==> src/rtl/rx_fcs_stripper.sv <==
// rx_fcs_stripper: strips preamble/SFD and FCS from a GMII rx stream, flags the last beat on CRC/runt/oversize.
// Optional statistics counters are enabled by defining RX_STATS_EN.
module rx_fcs_stripper #(
  parameter int MIN_FRAME_BYTES = 64,
  parameter int MAX_FRAME_BYTES = 1518,
  parameter int STATS_W         = 32
) (
  input  logic               clk,
  input  logic               rst,
  input  logic               rx_valid_i,
  input  logic [7:0]         rx_data_i,
  input  logic               is_preamble_or_sfd_i,
  input  logic               crc_error_i,
  output logic               m_valid_o,
  output logic [7:0]         m_data_o,
  output logic               m_last_o,
  output logic               m_error_o,
  output logic [STATS_W-1:0] frames_ok_o,
  output logic [STATS_W-1:0] frames_err_o
);
  localparam int CW = $clog2(MAX_FRAME_BYTES + 2);
  localparam logic [CW-1:0] CNT_SAT = CW'(MAX_FRAME_BYTES + 1);
  localparam logic [CW-1:0] CNT_MIN = CW'(MIN_FRAME_BYTES);
  localparam logic [CW-1:0] CNT_MAX = CW'(MAX_FRAME_BYTES);
  typedef enum logic {IDLE = 1'b0, FRAME = 1'b1} state_e;
  state_e          r_state, w_next_state;
  logic            r_prev_valid;
  logic [7:0]      r_dl [5];
  logic [CW-1:0]   r_cnt;
  logic            w_start, w_end, w_shift, w_has5, w_bad;
  logic            w_m_valid, w_m_last, w_m_error;
  logic [7:0]      w_m_data;
  // Same start rule as the CRC checker: valid for two cycles and past the SFD.
  assign w_start = (r_state == IDLE) & rx_valid_i & r_prev_valid & ~is_preamble_or_sfd_i;
  assign w_end   = (r_state == FRAME) & ~rx_valid_i;
  assign w_shift = w_start | ((r_state == FRAME) & rx_valid_i);
  assign w_has5  = r_cnt >= CW'(5);
  assign w_bad   = crc_error_i | (r_cnt < CNT_MIN) | (r_cnt > CNT_MAX);
  always_ff @(posedge clk or posedge rst) begin
    if (rst) r_state <= IDLE;
    else     r_state <= w_next_state;
  end
  always_comb begin
    w_next_state = w_start ? FRAME : w_end ? IDLE : r_state;
  end
  always_comb begin
    w_m_valid = (r_state == FRAME) & w_has5;
    w_m_last  = w_end & w_has5;
    w_m_error = w_m_last & w_bad;
    w_m_data  = w_m_valid ? r_dl[4] : 8'h00;
  end
  always_ff @(posedge clk or posedge rst) begin
    if (rst) begin
      r_prev_valid <= 1'b0;
      r_cnt        <= '0;
      for (int i = 0; i < 5; i++) r_dl[i] <= 8'h00;
      m_valid_o    <= 1'b0;
      m_data_o     <= 8'h00;
      m_last_o     <= 1'b0;
      m_error_o    <= 1'b0;
    end else begin
      r_prev_valid <= rx_valid_i;
      m_valid_o    <= w_m_valid;
      m_data_o     <= w_m_data;
      m_last_o     <= w_m_last;
      m_error_o    <= w_m_error;
      if (w_shift) begin
        r_dl[0] <= rx_data_i;
        for (int i = 1; i < 5; i++) r_dl[i] <= r_dl[i-1];
        r_cnt <= w_start ? CW'(1) : (r_cnt == CNT_SAT) ? r_cnt : r_cnt + CW'(1);
      end else if (w_end) begin
        for (int i = 0; i < 5; i++) r_dl[i] <= 8'h00;
        r_cnt <= '0;
      end
    end
  end
`ifdef RX_STATS_EN
  logic [STATS_W-1:0] r_ok, r_err;
  logic               w_drop;
  assign w_drop = w_end & ~w_has5;
  always_ff @(posedge clk or posedge rst) begin
    if (rst) begin
      r_ok  <= '0;
      r_err <= '0;
    end else begin
      if (w_m_last & ~w_m_error & ~&r_ok) r_ok <= r_ok + STATS_W'(1);
      if ((w_m_error | w_drop) & ~&r_err) r_err <= r_err + STATS_W'(1);
    end
  end
  assign frames_ok_o  = r_ok;
  assign frames_err_o = r_err;
`else
  assign frames_ok_o  = '0;
  assign frames_err_o = '0;
`endif
endmodule

==> config.mk <==
export PLATFORM = asap7
export DESIGN_NAME = rx_fcs_stripper
export DESIGN_NICKNAME = d
export VERILOG_FILES = /design/src/rtl/rx_fcs_stripper.sv
export SDC_FILE = /design/constraint.sdc
export NUM_CORES = 1
export LEC_CHECK = 0
export BUFFER_PORTS_ARGS = -buffer_cell BUFx2_ASAP7_75t_R
export CAP_MARGIN = 20
export CORE_UTILIZATION = 25
export CORNER = TC
export CTS_CLUSTER_SIZE = 20
export DETAILED_ROUTE_END_ITERATION = 6
export PLACE_DENSITY = 0.57
export SLEW_MARGIN = 20
export SYNTH_ARGS = -nofsm -noshare
export SYNTH_HDL_FRONTEND = slang
export SYNTH_SLANG_ARGS = --single-unit
==> constraint.sdc <==
# times in ps, capacitances in fF
create_clock -name clk -period 260 [get_ports clk]
set_input_delay 39 -clock clk [delete_from_list [all_inputs] [get_ports clk]]
set_output_delay 39 -clock clk [all_outputs]
set_load 2 [all_outputs]
==> results by group, run 1 <==
Outcome
  – Status: complete, no violations

GRT
  – Largest net degree at the start of global routing: 37
  – First-pass GRT wire length: 1110 µm
  – Global router's overall resource usage: 0.0377
  – Number of global-route vias before repair: 2385
  – GRT overflow: 0

Clock tree
  – Number of CTS-inserted buffers: 9
  – Sink Count: 64
  – CTS tree: done
  – Clk pin slew, worst setup/hold paths: 21 ps
  – Worst skew pair latency: 61 ps
  – Max Root-Sink Buffers: 2
  – Clock Root Buffer: BUFx4
  – H-tree depth: 3

Setup path
  – R2R setup slack: 5 ps
  – Required time of the critical path: around 300 ps
  – Worst path arrival time: 299 ps
  – Worst Reg-to-Reg Cells: 5
  – RR Endpoint: r_cnt[7]
  – Critical path endpoint category: register
  – Nature of the critical path startpoint: register
  – Crit Path Class: reg2reg
  – CP max FO: 3
  – Worst R2R Start: r_cnt[3]

Drt
  – M3 Routed Length: 298 µm
  – Vias/cell: 5.14
  – Routed via count: 2490
  – DRT antenna net count: 0
  – Post-Route WL: 672 µm
  – WL M4: approximately 59 µm
  – Routed length per instance: 1.39 µm
  – DRT Pass-1 Iters: 3
  – DRT M2 WL: roughly 260 µm
  – DRC viols: 0
  – Iteration-0 DRC Markers: 64

STA
  – Tcrit/Tclk final: 0.981
  – Worst-Margin Slew: 111 ps
  – Fin crit period: ~260 ps
  – Setup violations, final: 0
  – RSZ-0062 raised after global routing: no
  – Final Max Slew Viols: 0
  – Final hold vios: 0
  – Rel. slew slack: 0.653
  – Final Skew: approximately 3.7 ps
  – Highest clock rate: 3920 MHz

Placed design
  – DP HPWL: 506 µm
  – Placed Cells: 456
  – Cell Area, Placed: 49.0 µm²
  – RePlAce Congestion: 0.532
  – # port buffers: 23

Job
  – Max Cap Viol: 0

Layout
  – Area Growth Syn to Fin: 20.3%
  – Fin util: 0.305
  – Finished Layout Cells: 484
  – Antenna diodes: 0
  – Fin area: 51.5 µm²
  – Most frequent cells in the layout: 64 x TIELOx1, 64 x DFFASRHQNx1, 64 x TIEHIx1
  – Share of cells above drive strength 1: 0.229
  – Final net count: 396

Synthesis
  – Mapped Area: 42.8 µm²
  – Sequential share of the synthesized area: 0.567
  – Post-Synthesis Cells: 267
  – Adder-Cell Fraction of Synth Area: 0
  – Simple-gate share of the synthesized area: 0.0719
  – Dominant cells by area after synthesis: DFFASRHQNx1 57%, BUFx2 12%, OAI22x1 11%
  – Yosys reg bits: 64
  – Synth cell types: 26
  – Compound-Gate Fraction of Synth Area: 0.185
  – Cell taking the most area after synthesis: DFFASRHQNx1
  – Largest family of logic cells by synthesized area: compound AO/OA/AOI/OAI gates
  – Top cell type's share of synthesized area: 0.567
  – Synth warnings: 1
  – Avg Inst Size Synth: 0.160 µm²
  – Post-synthesis xor/xnor area fraction: 0.0153

Power and ir drop
  – PD cells: 10900 mW/mm²
  – Pleak: 0.0294 µW
  – VDD IR max: 2340 µV
  – Total power: 561 µW

Die
  – Core Rows: 48
  – Die width: roughly 15 µm
  – DIE AREA: 228 µm²
  – Die Span Y: 15.1 µm
  – Core ar.: 169 µm²
  – Initial Util: 0.254
  – I/O pin count: 88

Worst hold path
  – Hold Path Class: in2async
[per-layer routing]
metal / track usage / share of wire / vias to the layer above
M1: - / - / 927
M2: 0.0823 / 0.39 / 1345
M3: 0.0662 / 0.44 / 161
M4: 0.0139 / 0.088 / 57
M5: 0.0248 / 0.074 / 0
M6: 0 / 0 / 0
M7: 0 / 0 / -
[cell usage after synthesis]
cell	instances
BUFx2	72
DFFASRHQNx1	64
OAI22x1	32
INVx1	28
NOR2x1	11
AO22x1	8
AO21x1	7
OAI21x1	6
AND2x2	4
AND3x1	4
OR2x2	4
OR4x1	4
AOI21x1	3
OA211x2	3
XOR2x2	3
BUFx3	2
OA21x2	2
OR3x1	2
AND2x4	1
AND4x1	1
AND5x1	1
BUFx6f	1
OR5x1	1
TIEHIx1	1
TIELOx1	1
XNOR2x1	1
[state kept, by name, summed over array words and instances, names as in the netlist]
signal        cells
m_valid_o         1
r_cnt            11
r_state           1
r_prev_valid      1
m_error_o         1
m_last_o          1
m_data_o          8
r_dl             40
[power breakdown]
part	switching [µW]	internal [µW]	leakage, µW
registers	27.8	235	0.00960
clock network	106	89.9	0.00186
logic	63.6	38.3	0.0180
[final cells by class]
class,instances,area [µm²]
clock buffer,12,1.24
clock inverter,4,0.350
fill,828,117
inverter,28,1.24
multi-input combinational,98,11.7
sequential,64,24.3
tap,96,2.80
tie,128,5.60
timing repair buffer,54,4.32
[stage by stage]
| step | worst slack [ps] | setup TNS [ps] | hold WS [ps] |
|---|---|---|---|
| 2_1_floorplan | -18.0 | -34.2 | 28.6 |
| 4_1_cts | 1.37 | 0 | 7.16 |
| 5_1_grt | 0.406 | 0 | 6.53 |
| 3_5_place_dp | -6.46 | -6.46 | 57.3 |
| 6_report | 4.88 | 0 | 7.27 |
| 3_3_place_gp | -3.26 | -3.26 | 57.3 |
[what timing repair did]
| action | CTS | global route |
|---|---|---|
| endpoints found under the setup margin | 2 | 2 |
| hold buffers | 9 | 0 |
| hold endpoints to repair | 9 | 0 |
| pin swaps | 1 | 2 |
| setup buffers | 2 | 1 |
| resized for setup | 0 | 0 |
[cell families (layout without fill, tap and decap cells)]
logic type             Yosys count  count (layout)
other                            2             128
buffers and inverters          103              98
flip-flops                      64              64
XOR/XNOR                         4               4
AND/OR/NAND/NOR                 33              33
AO/OA/AOI/OAI                   61              61
[critical path: stages, from the launching register on]
cell,delay (ps)
DFFASRHQNx1,63
OR4x1,44
OR2x2,28
OR4x1,44
XOR2x2,40
AND2x4,18
[how the worst max path moves through the flow]
stage | endpoint | slack (ps) | start
global route | r_cnt[3] | 0.4 | r_cnt[8]
CTS | r_cnt[7] | 1 | r_cnt[0]
floorplan | r_cnt[7] | -18 | r_cnt[1]
global placement | r_cnt[7] | -3 | r_cnt[3]
detailed placement | r_cnt[7] | -6 | r_cnt[3]
finish | r_cnt[7] | 5 | r_cnt[3]
Note: power is estimated with default switching activity, not from simulation.
==> inputs of run 2 (changes only) <==
GPL_TIMING_DRIVEN = 0   (was default)
==> run 2 against run 1 <==
- the flow now finishes with violations (negative setup slack)
- sequential power is essentially flat
- clock power shrank 6%
- die area did not move
- design area up 9.7%
- clock-buffer cell count fell by 1
- global-route usage up 0.19 points
- combinational power rose by 20%
==> results by group, run 2 (same netlist as run 1, synthesis figures left out) <==
Outcome
  – Status: complete, but fails checks (was complete, no violations)
  – Failing checks: negative setup slack

Layout
  – Most frequent cells in the layout: 107 x BUFx2, 64 x TIELOx1, 64 x DFFASRHQNx1, 64 x TIEHIx1, 32 x OAI22x1 (was 64 x TIELOx1, 64 x DFFASRHQNx1, 64 x TIEHIx1)
  – Share of cells above drive strength 1: 0.343 (was 0.229)
  – Max reg flops: 40 (unchanged)
  – Fin util: 0.335 (was 0.305)
  – Area occupied by registers: 24.3 µm² (unchanged)
  – Commonest non-fill, non-tap cell in the layout: BUFx2
  – Multi-input logic area: 11.7 µm² (unchanged)
  – Largest Register: r_dl (unchanged)
  – Finished Layout Cells: 551 (was 484)
  – Final net count: 463 (was 396)
  – Biggest registers after layout: r_dl: 40 flops, r_cnt: 11 flops, m_data_o: 8 flops (unchanged)
  – Antenna diodes: 0 (unchanged)
  – Area Growth Syn to Fin: 32.0% (was 20.3%)
  – # fillers: 850 (was 828)

Clock tree
  – Number of CTS-inserted buffers: 9 (unchanged)
  – Clk pin slew, worst setup/hold paths: 21 ps (about the same)
  – Worst skew pair latency: 61 ps (about the same)
  – Max Root-Sink Buffers: 2 (unchanged)
  – H-tree depth: 3 (unchanged)
  – Sink Count: 64 (unchanged)
  – CTS tree: done (unchanged)
  – Clock Root Buffer: BUFx4 (unchanged)

Setup path
  – Nature of the critical path startpoint: register (unchanged)
  – RR Endpoint: r_cnt[3] (was r_cnt[7])
  – Worst Reg-to-Reg Cells: 5 (unchanged)
  – Worst R2R Start: r_cnt[6] (was r_cnt[3])
  – R2R setup slack: -5 ps (was 5 ps)
  – CP max FO: 5 (was 3)
  – Worst setup path start: r_cnt[6] (was r_cnt[3])
  – Critical path endpoint category: register (unchanged)
  – Required time of the critical path: 315 ps (was 304 ps)
  – Worst path arrival time: 320 ps (was 299 ps)
  – CP Capture Point: r_cnt[3] (was r_cnt[7])
  – Crit Path Class: reg2reg (unchanged)

GRT
  – Largest net degree at the start of global routing: 25 (was 37)
  – Number of global-route vias before repair: 2458 (was 2385)
  – Global router's overall resource usage: 0.0396 (was 0.0377)
  – GRT overflow: 0 (unchanged)
  – First-pass GRT wire length: 1150 µm (was 1110 µm)

Worst hold path
  – Hold Path Class: in2reg (was in2async)
  – HP Start: rx_valid_i

STA
  – Setup violations, final: 2 (was 0)
  – Rel. slew slack: 0.680 (was 0.653)
  – Highest clock rate: 3780 MHz (was 3920 MHz)
  – RSZ-0062 raised after global routing: yes (was no)
  – Final hold vios: 0 (unchanged)
  – Setup ws final: -4.59 ps (was 4.88 ps)
  – Final Max Slew Viols: 0 (unchanged)
  – Post-route setup TNS: -8.91 ps (was 0 ps)
  – Worst-Margin Slew: 102 ps (was 111 ps)
  – Tcrit/Tclk final: 1.02 (was 0.981)
  – Final Skew: 3.79 ps (was 3.73 ps)
  – Fin crit period: 265 ps (was 255 ps)

Die
  – Die Span Y: 15.1 µm (unchanged)
  – Core Rows: 48 (unchanged)
  – Die width: 15.1 µm (unchanged)
  – Initial Util: 0.254 (unchanged)
  – DIE AREA: 228 µm² (unchanged)
  – Core ar.: 169 µm² (unchanged)
  – I/O pin count: 88 (unchanged)

Drt
  – Iteration-0 DRC Markers: 75 (was 64)
  – M3 Routed Length: 344 µm (was 298 µm)
  – DRT M2 WL: 260 µm (was 263 µm)
  – Vias/cell: 4.83 (was 5.14)
  – WL M4: 64 µm (was 59 µm)
  – Post-Route WL: 711 µm (was 672 µm)
  – DRT antenna net count: 0 (unchanged)
  – Routed via count: 2660 (was 2490)
  – DRT Pass-1 Iters: 3 (unchanged)
  – Routed length per instance: 1.29 µm (was 1.39 µm)
  – DRC viols: 0 (unchanged)

Placed design
  – DP HPWL: 543 µm (was 506 µm)
  – RePlAce Congestion: 0.545 (was 0.532)
  – # port buffers: 23 (unchanged)
  – Placed Cells: 514 (was 456)

Power and ir drop
  – Total power: 569 µW (was 561 µW)
  – Pleak: 0.0380 µW (was 0.0294 µW)
  – VDD IR max: 2380 µV (was 2340 µV)
  – PD cells: 10100 mW/mm² (was 10900 mW/mm²)

Job
  – Max Cap Viol: 0 (unchanged)
-- run 2: worst min-delay path by stage --
stage | end | slack [ps] | cells after the start
after floorplan | r_prev_valid | 29 | 0
after global placement | r_prev_valid | 55 | 1
after detailed placement | r_prev_valid | 55 | 1
after CTS | r_prev_valid | 3 | 2
after global routing | r_prev_valid | 1 | 2
final | r_prev_valid | 5 | 2
-- run 2: power by group --
group	total [µW]	leakage (µW)	switching, µW	internal (µW)
Clock	184	0.00165	106	78.0
Combinational	122	0.0267	68.0	54.3
Sequential	263	0.00960	28.3	235
-- run 2: cell type report --
cell class,instances,area share
multi-input combinational,98,0.207
tie,128,0.0991
sequential,64,0.429
clock inverter,5,0.00697
clock buffer,11,0.0188
tap,96,0.0495
inverter,28,0.0219
buffer,74,0.0960
timing repair buffer,47,0.0715
-- run 2: what timing repair did --
action	in CTS	in global routing
hold buffers	10	0
resized for setup	1	0
setup endpoints to repair	9	9
hold endpoints to repair	27	0
pin swaps	6	4
setup buffers	8	4
-- run 2: worst max-delay path, stage by stage (launching register included) --
cell and delay (ps):
DFFASRHQNx1 75, OR4x1 56, OR2x2 34, OA211x2 36, AO21x1 22, OA211x2 34
-- run 2: routing by layer --
metal  global-route usage  part of all wire  vias up
M1                      -                 -     1061
M2                 0.0788              0.37     1411
M3                 0.0765              0.48      133
M4                 0.0186             0.090       55
M5                 0.0214             0.058        0
M6                      0                 0        0
M7                      0                 0        -
-- run 2: per-stage QoR --
step	hold WS [ps]	setup WS, ps	instance area [µm²]
global route	1.24	-11.0	56.5
finish	5.35	-4.59	56.5
detailed placement	54.9	-29.8	53.4
floorplan	28.6	-18.0	48.3
global placement	55.0	-27.6	52.8
CTS	3.32	-13.6	56.3
==> inputs of run 3 (changes only) <==
PLACE_DENSITY = 0.55   (was 0.57)
clock period = 321 ps   (was 260 ps; I/O delays follow)
==> run 3 against run 2 <==
- the run now ends clean
- flip-flop and latch count is the same
- critical path depth is the same
- final cell count shrank 1.8%
- first-iteration DRC count shrank 45%
- clock power shrank 5%
- global-route usage shrank 0.052 points
- setup slack gained 31 ps
- largest power group unchanged
==> results by group, run 3 (same netlist as run 1, synthesis figures left out) <==
Setup path
  – Critical path's slowest cell: DFFASRHQNx1 (unchanged)
  – Worst path arrival time: 340 ps (was 320 ps)
  – Crit Path Class: reg2reg (unchanged)
  – R2R setup slack: 26 ps (was -5 ps)
  – RR Endpoint: r_cnt[7] (was r_cnt[3])
  – Worst stage delay on the critical path: 79 ps (was 75 ps)
  – CP Capture Point: r_cnt[7] (was r_cnt[3])
  – Nature of the critical path startpoint: register (unchanged)
  – Worst R2R Start: r_cnt[1] (was r_cnt[6])
  – Worst Reg-to-Reg Cells: 5 (unchanged)
  – Worst path most repeated cell: OR4x1 (was OA211x2)
  – Critical path cell sequence: OR4x1 -> OR2x2 -> OR4x1 -> XOR2x2 -> AND2x4 (was OR4x1 -> OR2x2 -> OA211x2 -> AO21x1 -> OA211x2)
  – Critical path endpoint category: register (unchanged)
  – Worst setup path start: r_cnt[1] (was r_cnt[6])
  – Required time of the critical path: 366 ps (was 315 ps)
  – CP max FO: 5 (unchanged)

GRT
  – Number of global-route vias before repair: 2482 (was 2458)
  – GRT overflow: 0 (unchanged)
  – Global router's overall resource usage: 0.0391 (was 0.0396)
  – First-pass GRT wire length: 1140 µm (was 1150 µm)
  – Largest net degree at the start of global routing: 26 (was 25)

Drt
  – Post-Route WL: 676 µm (was 711 µm)
  – DRT Pass-1 Iters: 2 (was 3)
  – DRT antenna net count: 0 (unchanged)
  – Iteration-0 DRC Markers: 41 (was 75)
  – Routed via count: 2586 (was 2660)
  – DRC viols: 0 (unchanged)
  – Routed length per instance: 1.25 µm (was 1.29 µm)
  – Vias/cell: 4.78 (was 4.83)

Layout
  – Largest Register: r_dl (unchanged)
  – Share of cells above drive strength 1: 0.326 (was 0.343)
  – Max reg flops: 40 (unchanged)
  – Biggest registers after layout: r_dl: 40 flops, r_cnt: 11 flops, m_data_o: 8 flops (unchanged)
  – # fillers: 828 (was 850)
  – Most frequent cells in the layout: 105 x BUFx2, 64 x TIELOx1, 64 x DFFASRHQNx1, 64 x TIEHIx1, 32 x OAI22x1 (was 107 x BUFx2, 64 x TIELOx1, 64 x DFFASRHQNx1, 64 x TIEHIx1, 32 x OAI22x1)
  – Area Growth Syn to Fin: 31.4% (was 32.0%)
  – Antenna diodes: 0 (unchanged)
  – Fin util: 0.333 (was 0.335)
  – Final net count: 453 (was 463)
  – Multi-input logic area: 11.7 µm² (about the same)
  – Area occupied by registers: 24.3 µm² (unchanged)
  – Commonest non-fill, non-tap cell in the layout: BUFx2 (unchanged)

Clock tree
  – CTS tree: done (unchanged)
  – Clk pin slew, worst setup/hold paths: 23 ps (was 21 ps)
  – Post-CTS setup buffers: 0 (was 8)
  – H-tree depth: 3 (unchanged)
  – Number of CTS-inserted buffers: 9 (unchanged)
  – Worst skew pair latency: 62 ps (was 61 ps)
  – Sink Count: 64 (unchanged)
  – Max Root-Sink Buffers: 2 (unchanged)
  – Clock Root Buffer: BUFx4 (unchanged)

Power and ir drop
  – PD cells: 8600 mW/mm² (was 10100 mW/mm²)
  – Pleak: 0.0369 µW (was 0.0380 µW)
  – Total power: 484 µW (was 569 µW)
  – VDD IR max: 1950 µV (was 2380 µV)

Job
  – Max Cap Viol: 0 (unchanged)

Placed design
  – # port buffers: 23 (unchanged)
  – DP HPWL: 543 µm (about the same)
  – RePlAce Congestion: 0.527 (was 0.545)

Die
  – Initial Util: 0.254 (unchanged)
  – DIE AREA: 228 µm² (unchanged)
  – Core ar.: 169 µm² (unchanged)
  – Die Span Y: 15.1 µm (unchanged)
  – Core Rows: 48 (unchanged)
  – Die width: 15.1 µm (unchanged)
  – I/O pin count: 88 (unchanged)

STA
  – Post-route setup TNS: 0 ps (was -8.91 ps)
  – Rel. slew slack: 0.771 (was 0.680)
  – Fin crit period: 295 ps (was 265 ps)
  – Setup violations, final: 0 (was 2)
  – Highest clock rate: 3390 MHz (was 3780 MHz)
  – Tcrit/Tclk final: 0.918 (was 1.02)
  – Final Skew: 3.79 ps (about the same)
  – Worst-Margin Slew: 73.2 ps (was 102 ps)
  – RSZ-0062 raised after global routing: no (was yes)
  – Final Max Slew Viols: 0 (unchanged)
  – Final hold vios: 0 (unchanged)

Outcome
  – Status: complete, no violations (was complete, but fails checks)

Worst hold path
  – Hold Path Class: in2async (was in2reg)
==> run 3: cell types whose count changed in the layout (fill, tap and decap cells not counted), sizes merged <==
cell,change
BUF,-10
CKINVDC,+1
INV,-1
==> run 3: stage by stage <==
stage	worst slack, ps	hold WS, ps	area [µm²]	cells
after detailed placement	32.6	57.2	53.5	515
after global placement	34.4	57.2	52.8	512
final	26.2	7.47	56.2	541
after floorplan	43.0	37.8	48.3	393
after CTS	27.7	0.710	55.7	533
after global routing	21.5	5.88	56.2	541
==> run 3: worst min path at each step <==
stage,startpoint,end,slack (ps),cells after the start
finish,rst,m_valid_o,7,3
global route,rst,m_data_o[7],6,3
CTS,rx_data_i[4],r_dl[36],0.7,2
detailed placement,r_dl[37],r_dl[29],57,1
global placement,r_dl[32],r_dl[24],57,1
floorplan,rx_valid_i,r_prev_valid,38,0
==> run 3: layer usage <==
metal | wire [µm] | GRT usage
M7 | 0 | 0
M4 | 69 | 0.0218
M6 | 0 | 0
M5 | 41 | 0.0207
M2 | 247 | 0.0766
M3 | 318 | 0.0742
==> run 3: area by class of cell <==
class                           instances  share of cell area
Clock inverter                          5              0.0114
Clock buffer                           11              0.0236
Tap cell                               96              0.0498
Multi-Input combinational cell         98               0.207
Tie cell                              128              0.0996
Timing Repair Buffer                   36              0.0557
Inverter                               28              0.0220
Buffer                                 75              0.0990
Sequential cell                        64               0.431
==> run 3: report_power, final <==
part / switching [µW] / leakage [µW] / total, µW / internal [µW]
combinational: 52.0 / 0.0251 / 93.8 / 41.7
sequential: 24.7 / 0.00960 / 215 / 190
clock: 91.0 / 0.00219 / 175 / 83.9
==> run 3: repair_timing <==
item | CTS | global route
hold buffers | 2 | 8
hold endpoints to repair | 10 | 8
endpoints found under the setup margin | 0 | 0
resized for setup | 0 | 0
==> run 3: critical path, delay by kind of cell, from the launching register on <==
family | cells | cell delay [ps]
xor gates and xnor gates | 1 | 40
DFF | 1 | 79
and+or+nand+nor | 4 | 157
